<file path="src/rtl/gpu_fb_pkg.sv">
// Shared frame-buffer constants and types for the GPU memory path.
package gpu_fb_pkg;

  localparam int FB_ADDR_W = 13;
  localparam int FB_DATA_W = 8;

  // Owner of a read travelling through the RAM pipeline.
  typedef enum logic [1:0] {
    SRC_NONE = 2'd0,
    SRC_SCAN = 2'd1,
    SRC_FILL = 2'd2,
    SRC_EPP  = 2'd3
  } fb_src_t;

  // Which of the two round-robin requesters was granted most recently.
  typedef enum logic {
    AB_FILL = 1'b0,
    AB_EPP  = 1'b1
  } fb_ab_t;

endpackage

</file>
<file path="src/rtl/fb_arbiter.sv">
// Single-port frame-buffer arbiter: scanout first, then fill/EPP round-robin
// with an optional fill lock, plus a two-stage read-return tag pipeline.
module fb_arbiter
  import gpu_fb_pkg::*;
#(
  parameter int ADDR_W = FB_ADDR_W,
  parameter int DATA_W = FB_DATA_W
) (
  input  logic              uclk,
  input  logic              rst,
  input  logic              scan_req,
  input  logic [ADDR_W-1:0] scan_addr,
  output logic              scan_gnt,
  output logic              scan_rvalid,
  input  logic              fill_req,
  input  logic              fill_we,
  input  logic [ADDR_W-1:0] fill_addr,
  input  logic [DATA_W-1:0] fill_wdata,
  input  logic              fill_lock,
  output logic              fill_gnt,
  output logic              fill_rvalid,
  input  logic              epp_req,
  input  logic              epp_we,
  input  logic [ADDR_W-1:0] epp_addr,
  input  logic [DATA_W-1:0] epp_wdata,
  output logic              epp_gnt,
  output logic              epp_rvalid,
  output logic [DATA_W-1:0] rdata,
  output logic [ADDR_W-1:0] mem_addr,
  output logic              mem_we,
  output logic [DATA_W-1:0] mem_wdata,
  input  logic [DATA_W-1:0] mem_rdata
);

  fb_ab_t              last_ab_q, last_ab_d;
  logic                lock_q, lock_d;
  logic [ADDR_W-1:0]   mem_addr_q, mem_addr_d;
  logic                mem_we_q, mem_we_d;
  logic [DATA_W-1:0]   mem_wdata_q, mem_wdata_d;
  fb_src_t             tag1_q, tag_d;
  fb_src_t             tag2_q;

  // NOTE: every output of a combinational block gets a default first so no path
  // leaves it unassigned; otherwise synthesis infers a latch.
  always_comb begin
    scan_gnt = 1'b0;
    fill_gnt = 1'b0;
    epp_gnt  = 1'b0;
    if (!rst) begin
      if (scan_req) begin
        scan_gnt = 1'b1;
      end else if (lock_q) begin
        fill_gnt = fill_req;
      end else if (fill_req && epp_req) begin
        if (last_ab_q == AB_FILL) epp_gnt  = 1'b1;
        else                      fill_gnt = 1'b1;
      end else begin
        fill_gnt = fill_req;
        epp_gnt  = epp_req;
      end
    end
  end

  always_comb begin
    last_ab_d   = last_ab_q;
    lock_d      = lock_q;
    mem_addr_d  = mem_addr_q;
    mem_we_d    = 1'b0;
    mem_wdata_d = mem_wdata_q;
    tag_d       = SRC_NONE;

    if (fill_gnt)     last_ab_d = AB_FILL;
    else if (epp_gnt) last_ab_d = AB_EPP;

    // A withdrawn fill request releases the lock even without a grant.
    if (fill_gnt)      lock_d = fill_lock;
    else if (!fill_req) lock_d = 1'b0;

    if (scan_gnt) begin
      mem_addr_d = scan_addr;
      tag_d      = SRC_SCAN;
    end else if (fill_gnt) begin
      mem_addr_d  = fill_addr;
      mem_we_d    = fill_we;
      mem_wdata_d = fill_wdata;
      tag_d       = fill_we ? SRC_NONE : SRC_FILL;
    end else if (epp_gnt) begin
      mem_addr_d  = epp_addr;
      mem_we_d    = epp_we;
      mem_wdata_d = epp_wdata;
      tag_d       = epp_we ? SRC_NONE : SRC_EPP;
    end
  end

  // NOTE: state registers use non-blocking assignments so every flop samples
  // pre-edge values, independent of statement order.
  always_ff @(posedge uclk or posedge rst) begin
    if (rst) begin
      last_ab_q   <= AB_FILL;
      lock_q      <= 1'b0;
      mem_addr_q  <= '0;
      mem_we_q    <= 1'b0;
      mem_wdata_q <= '0;
      tag1_q      <= SRC_NONE;
      tag2_q      <= SRC_NONE;
    end else begin
      last_ab_q   <= last_ab_d;
      lock_q      <= lock_d;
      mem_addr_q  <= mem_addr_d;
      mem_we_q    <= mem_we_d;
      mem_wdata_q <= mem_wdata_d;
      tag1_q      <= tag_d;
      tag2_q      <= tag1_q;
    end
  end

  assign mem_addr    = mem_addr_q;
  assign mem_we      = mem_we_q;
  assign mem_wdata   = mem_wdata_q;

  // The RAM output lines up with the second tag stage; gate it so rdata is 0 when idle.
  assign scan_rvalid = (tag2_q == SRC_SCAN);
  assign fill_rvalid = (tag2_q == SRC_FILL);
  assign epp_rvalid  = (tag2_q == SRC_EPP);
  assign rdata       = (tag2_q != SRC_NONE) ? mem_rdata : '0;

endmodule

</file>
<file path="config.mk">
export PLATFORM = asap7
export DESIGN_NAME = fb_arbiter
export DESIGN_NICKNAME = d
export VERILOG_FILES = /design/src/rtl/gpu_fb_pkg.sv /design/src/rtl/fb_arbiter.sv
export SDC_FILE = /design/constraint.sdc
export NUM_CORES = 1
export LEC_CHECK = 0
export BUFFER_PORTS_ARGS = -buffer_cell BUFx2_ASAP7_75t_R
export CAP_MARGIN = 15
export CORE_ASPECT_RATIO = 1.25
export CORE_MARGIN = 3
export CORE_UTILIZATION = 42
export CORNER = TC
export DETAILED_ROUTE_END_ITERATION = 8
export GPL_ROUTABILITY_DRIVEN = 0
export GPL_TIMING_DRIVEN = 1
export PLACE_DENSITY_LB_ADDON = 0.08
export SYNTH_ARGS = -nofsm -noshare
export SYNTH_HDL_FRONTEND = slang
export SYNTH_SLANG_ARGS = --single-unit
</file>
<file path="constraint.sdc">
# times in ps, capacitances in fF
create_clock -name uclk -period 230 [get_ports uclk]
set_clock_uncertainty 5 [all_clocks]
set_input_delay 23 -clock uclk [delete_from_list [all_inputs] [get_ports uclk]]
set_output_delay 23 -clock uclk [all_outputs]
set_load 1 [all_outputs]
</file>
==> results of run 1 <==
## tightest hold or removal path: stages
cell and delay [ps]:
BUFx2 21, AND3x1 19, AO21x1 21
## worst max-delay path by stage
stage | to | start | slack, ps
after floorplan | mem_addr[0] | last_ab_q | -6
after global placement | mem_addr[4] | lock_q | -0.08
after detailed placement | mem_wdata[6] | lock_q | -3
after CTS | fill_gnt | last_ab_q | -37
after global routing | fill_gnt | last_ab_q | -45
final | fill_gnt | last_ab_q | -37
## layout make-up
| type | count | area, µm² | share of cell area [%] |
|---|---|---|---|
| well taps | 62 | 1.808 | 4.506 |
| repair buffers | 149 | 12.29 | 30.63 |
| clock inverters | 1 | 0.07290 | 0.1817 |
| clock buffers | 3 | 0.2187 | 0.5451 |
| inverters | 31 | 1.458 | 3.634 |
| multi-input cells | 128 | 12.44 | 31.00 |
| tie cells | 28 | 1.225 | 3.052 |
| flip-flops and latches | 28 | 10.61 | 26.45 |
## metrics by stage
stage | std cells | setup WS, ps | power, mW | instance area, µm² | TNS [ps]
after floorplan | 232 | -6.028 | 0.2536 | 27.03 | -84.55
after global placement | 402 | -0.07551 | 0.3162 | 37.11 | -0.07551
after detailed placement | 402 | -2.908 | 0.3175 | 37.11 | -47.81
after CTS | 427 | -36.78 | 0.3915 | 39.85 | -381.4
after global routing | 430 | -44.92 | 0.4071 | 40.12 | -752.8
final | 430 | -37.20 | 0.3899 | 40.12 | -479.0
## cell usage in the layout (no fill, tap or decap)
cell         netlist  routed
AOI21x1            1       1
OR3x1             13      13
AND2x2            10      10
AND3x1             4       4
OA211x2           13      13
AO21x1            34      34
DFFASRHQNx1       28      28
NAND2x2            0       1
OA21x2             9       9
INVx1             28      27
NOR2x2             1       1
AND4x1            22      22
INVx4              0       1
BUFx6f             2      14
INVx3              0       2
OAI21x1            1       1
NAND2x1           15      14
TIEHIx1            1      28
INVx2              3       2
NAND3x2            0       1
BUFx3              7      28
NOR2x1             3       3
OR4x2              1       1
BUFx2              8     110
## flip-flops by register name, summed over array words and instances (netlist names)
name       cells
last_ab_q      1
mem_addr      13
mem_we         1
lock_q         1
mem_wdata      8
tag1_q         2
tag2_q         2
## logic make-up after synthesis
group           Yosys count
compound gates           58
buf+inv                  48
flops                    28
other cells               1
simple gates             70
## metal layers
layer	track usage [%]	routed length (µm)	vias to the layer above
M1	-	-	997
M2	10.99	309	1295
M3	9.766	363	192
M4	4.582	177	45
M5	3.269	94	0
M6	0	0	0
M7	0	0	-
## power by group through the flow
| stage | combinational [mW] | sequential (mW) | clock [mW] |
|---|---|---|---|
| 5_1_grt | 0.186 | 0.155 | 0.0655 |
| 4_1_cts | 0.176 | 0.154 | 0.0615 |
| 3_3_place_gp | 0.157 | 0.159 | 0 |
| 6_report | 0.176 | 0.154 | 0.0600 |
| 2_1_floorplan | 0.0949 | 0.159 | 0 |
| 3_5_place_dp | 0.158 | 0.159 | 0 |
## timing repair
item / CTS / global route
setup endpoints to repair: 33 / 36
pin swaps: 33 / 7
hold endpoints to repair: 40 / 0
hold buffers: 13 / 0
setup buffers: 7 / 4
cloned: 1 / 1
resized for setup: 25 / 2
==> impl_metrics.ini, run 1 <==
[setup_path]
crit_top_cell = BUFx6f
reg2reg_to = mem_addr[7]
r2r-start = lock_q
critPathRequiredTime_ps = 202
slowest_stage = DFFASRHQNx1
reg2reg_setup_slack_ps = -23
crit_family = flip-flops
cp.depth = 5
max_stage_delay_ps = 71
rr_worst_depth = 7
crit_type = flop to output port
crit_chain = AND3x1 -> OR4x2 -> BUFx6f -> INVx4 -> BUFx6f
end_kind = output port
worst_setup_path_start_kind = flop
critical_path_arrival_ps = 239
crit_fanout = 2
crit_buf_inv = 3

[power]
p_switching_uw = 131.0
p_comb_share_pct = 45.1
cellLeakagePower_nw = 31.90
p_seq_share_pct = 39.5
ir_drop_v = 0.003193
swShare_pct = 33.60
intPower_uw = 258.9
power.density_nw_per_um2 = 9717
clkPwrFrac_pct = 15.4

[detailed_routing]
detail_route.drc_violations = 0
firstDrtPassIters = 4
wl_per_cell_um = 2.198
antenna_left = 0
vias_per_cell = 5.881
first_iter_violations = 81
dr_total_vias = 2529
wl_um = 945

[synthesis]
yosys_warnings = 1
yosys.area_share.simple_pct = 25.61
synth_commonest_cells = 34 x AO21x1, 28 x DFFASRHQNx1, 28 x INVx1
yosys.cell_types.count = 21
synth-seq-cells = 28
postSynthCellCount = 205
synth_compound_area_share_pct = 21.88
netlist.top_cell.by_area = DFFASRHQNx1
synth_top_area_share_pct = 41.15
synth-seq-area-share_pct = 41.15
synth_comb_area_leader = simple AND/OR/NAND/NOR gates
syn-cell-area_um2 = 25.79
netlist_top_cells_area = DFFASRHQNx1 41%, AO21x1 12%, AND4x1 8.7%
ys_async_sr_fraction_pct = 100.0
synthAdderAreaFrac_pct = 0
synth-main-ff-cell = DFFASRHQNx1
postSynthAreaPerCell_um2 = 0.1258
synth_xor_area_share_pct = 0
yosysMostFrequentCell = AO21x1

[sta]
period_needed_ps = 267.2
fmax_ghz = 3.743
finalSetupViolCount = 27
worst_pin_slew_ps = 95.58
setup_slack_ps = -37.20
period_share_pct = 116.2
drv_slew = 0
finalHoldViolations = 0
max_slew_margin_pct = 70.13
whs_ps = 3.576
rsz0062_at_grt = yes

[placement]
port_buffers = 106
dp_hpwl_um = 766.4

[floorplanning]
num_io_pins = 107
rows = 31
die_w_um = 13.01
fp.dieH_um = 14.76
die_area_um2 = 192.0
start_util_pct = 44.24
coreArea_um2 = 58.31

[clocking]
h-tree-depth = 1
clkTransAtPathRegs_ps = 49
clockBufferDepth = 2
clock-root-buffer = BUFx2
clk_latency_ps = 54
cts_buffers = 3
cts_sinks = 28
cts_tree = built

[global_routing]
grt_pass1_vias = 2468
grt_max_degree = 18
grt_pass1_wl_mm = 1.360
gr-usage-all-layers_pct = 5.747
gr-total-overflow = 0

[hold_path]
hp-start = epp_req
hold_class = primary input to flop
min_path_cells = 3
holdPathEnd = last_ab_q

[status]
outcome = finished, violations left
violations = setup timing

[layout]
drive_above_1_share_pct = 52.45
nFillCells = 350
finish.net_count = 440
area_growth_pct = 55.57
n_antenna_cell = 0
final_util_pct = 68.82

[flow_run]
max_cap_viol_count = 0
(Power assumes the default switching activity.)
==> inputs of run 2 (changes only) <==
SETUP_SLACK_MARGIN = 5.0   (was unset)
==> impl_metrics.ini, run 2 (same netlist as run 1, synthesis figures left out) <==
[status]
outcome = finished, violations left
violations = setup timing

[sta]
period_share_pct = 114.2
finalHoldViolations = 0
finalSetupViolCount = 34
worst_pin_slew_ps = 101.0
setup_slack_ps = -32.64
drv_slew = 0
rsz0062_at_grt = yes
period_needed_ps = 262.6
max_slew_margin_pct = 68.43
whs_ps = 1.783
fmax_ghz = 3.807

[setup_path]
slowest_stage = DFFASRHQNx1
crit_type = flop to output port
crit_family = simple AND/OR/NAND/NOR gates
max_stage_delay_ps = 70
end_kind = output port
crit_fanout = 2
critPathRequiredTime_ps = 202
worst_setup_path_start_kind = flop
critical_path_arrival_ps = 235
crit_buf_inv = 3
crit_top_cell = BUFx6f
crit_chain = AND3x1 -> OR4x2 -> BUFx6f -> INVx4 -> BUFx6f

[global_routing]
grt_pass1_wl_mm = 1.314
gr-total-overflow = 0
gr-usage-all-layers_pct = 5.570
grt_max_degree = 29
grt_pass1_vias = 2270

[floorplanning]
num_io_pins = 107
start_util_pct = 44.24
fp.dieH_um = 14.76
coreArea_um2 = 58.31
die_area_um2 = 192.0
rows = 31
die_w_um = 13.01

[detailed_routing]
vias_per_cell = 5.902
dr_total_vias = 2473
detail_route.drc_violations = 0
firstDrtPassIters = 4
first_iter_violations = 75
wl_per_cell_um = 2.229
wl_um = 934
antenna_left = 0

[placement]
port_buffers = 106
dp_hpwl_um = 746.9

[layout]
drive_above_1_share_pct = 51.26
largest_register_ffs = 13
area_growth_pct = 51.50
most-common-layout-cells = 109 x BUFx2, 33 x AO21x1, 28 x INVx1, 28 x DFFASRHQNx1, 28 x TIEHIx1
final_util_pct = 67.02
n_antenna_cell = 0
final_common_cell = BUFx2
nFillCells = 356
finish.net_count = 430

[clocking]
h-tree-depth = 1
clkTransAtPathRegs_ps = 46
cts_buffers = 3
clockBufferDepth = 2
clock-root-buffer = BUFx2
clk_latency_ps = 51
cts_sinks = 28
cts_tree = built

[hold_path]
hold_class = primary input to flop

[power]
power.density_nw_per_um2 = 9720
finalPower_uw = 379.8
cellLeakagePower_nw = 29.77
ir_drop_v = 0.002589

[flow_run]
max_cap_viol_count = 0
[run 2: worst reg2reg max path, stage delays in order (launching register included)]
cell,delay [ps]
DFFASRHQNx1,70
AND3x1,26
OR4x2,45
BUFx6f,22
BUFx3,25
AO21x1,31
NOR2x1,11
[run 2: layer usage]
metal	track usage, %	vias to the layer above	routed length [µm]
M6	0	0	0
M5	2.887	2	82
M2	10.92	1252	305
M1	-	977	-
M4	4.749	44	189
M3	9.213	198	356
M7	0	-	0
[run 2: metrics by stage]
| step | cell area [µm²] | setup WS, ps | TNS (ps) | std cells |
|---|---|---|---|---|
| 3_5_place_dp | 36.52 | -11.89 | -183.1 | 396 |
| 4_1_cts | 38.83 | -36.47 | -376.1 | 417 |
| 5_1_grt | 39.07 | -41.26 | -572.9 | 419 |
| 6_report | 39.07 | -32.64 | -342.1 | 419 |
| 2_1_floorplan | 27.09 | -6.028 | -84.55 | 232 |
| 3_3_place_gp | 36.52 | -5.950 | -71.00 | 396 |
[run 2: what timing repair did]
item | in CTS | in global routing
gates resized for setup | 23 | 4
pin swaps | 21 | 6
setup buffers | 6 | 1
endpoints found under the hold margin | 11 | 1
gates cloned | 3 | 1
hold buffers | 10 | 1
setup endpoints to repair | 34 | 36
[run 2: final timing paths]
kind / slack [ps] / start / cells past startpoint / endpoint
max: -33 / last_ab_q / 5 / fill_gnt
min: 2 / epp_we / 4 / tag1_q[0]
max reg2reg: -22 / last_ab_q / 6 / tag1_q[1]
min reg2reg: 40 / tag1_q[1] / 1 / tag2_q[1]
max in group asynchronous: 184 / rst / 3 / tag2_q[1]
min in group asynchronous: 2 / rst / 3 / tag1_q[0]
[run 2: power breakdown]
group / leakage (nW) / internal (mW) / switching, mW
registers: 5.04 / 0.143 / 0.0111
logic: 24.5 / 0.0964 / 0.0743
clock network: 0.205 / 0.0138 / 0.0407
total: 29.8 / 0.254 / 0.126
[run 2: cell type report]
class / count / area, µm² / area share, %
tie: 28 / 1.225 / 3.134
clock buffer: 3 / 0.2187 / 0.5597
tap: 62 / 1.808 / 4.627
timing repair buffer: 138 / 11.11 / 28.43
multi-input combinational: 129 / 12.66 / 32.39
inverter: 31 / 1.443 / 3.694
sequential: 28 / 10.61 / 27.16
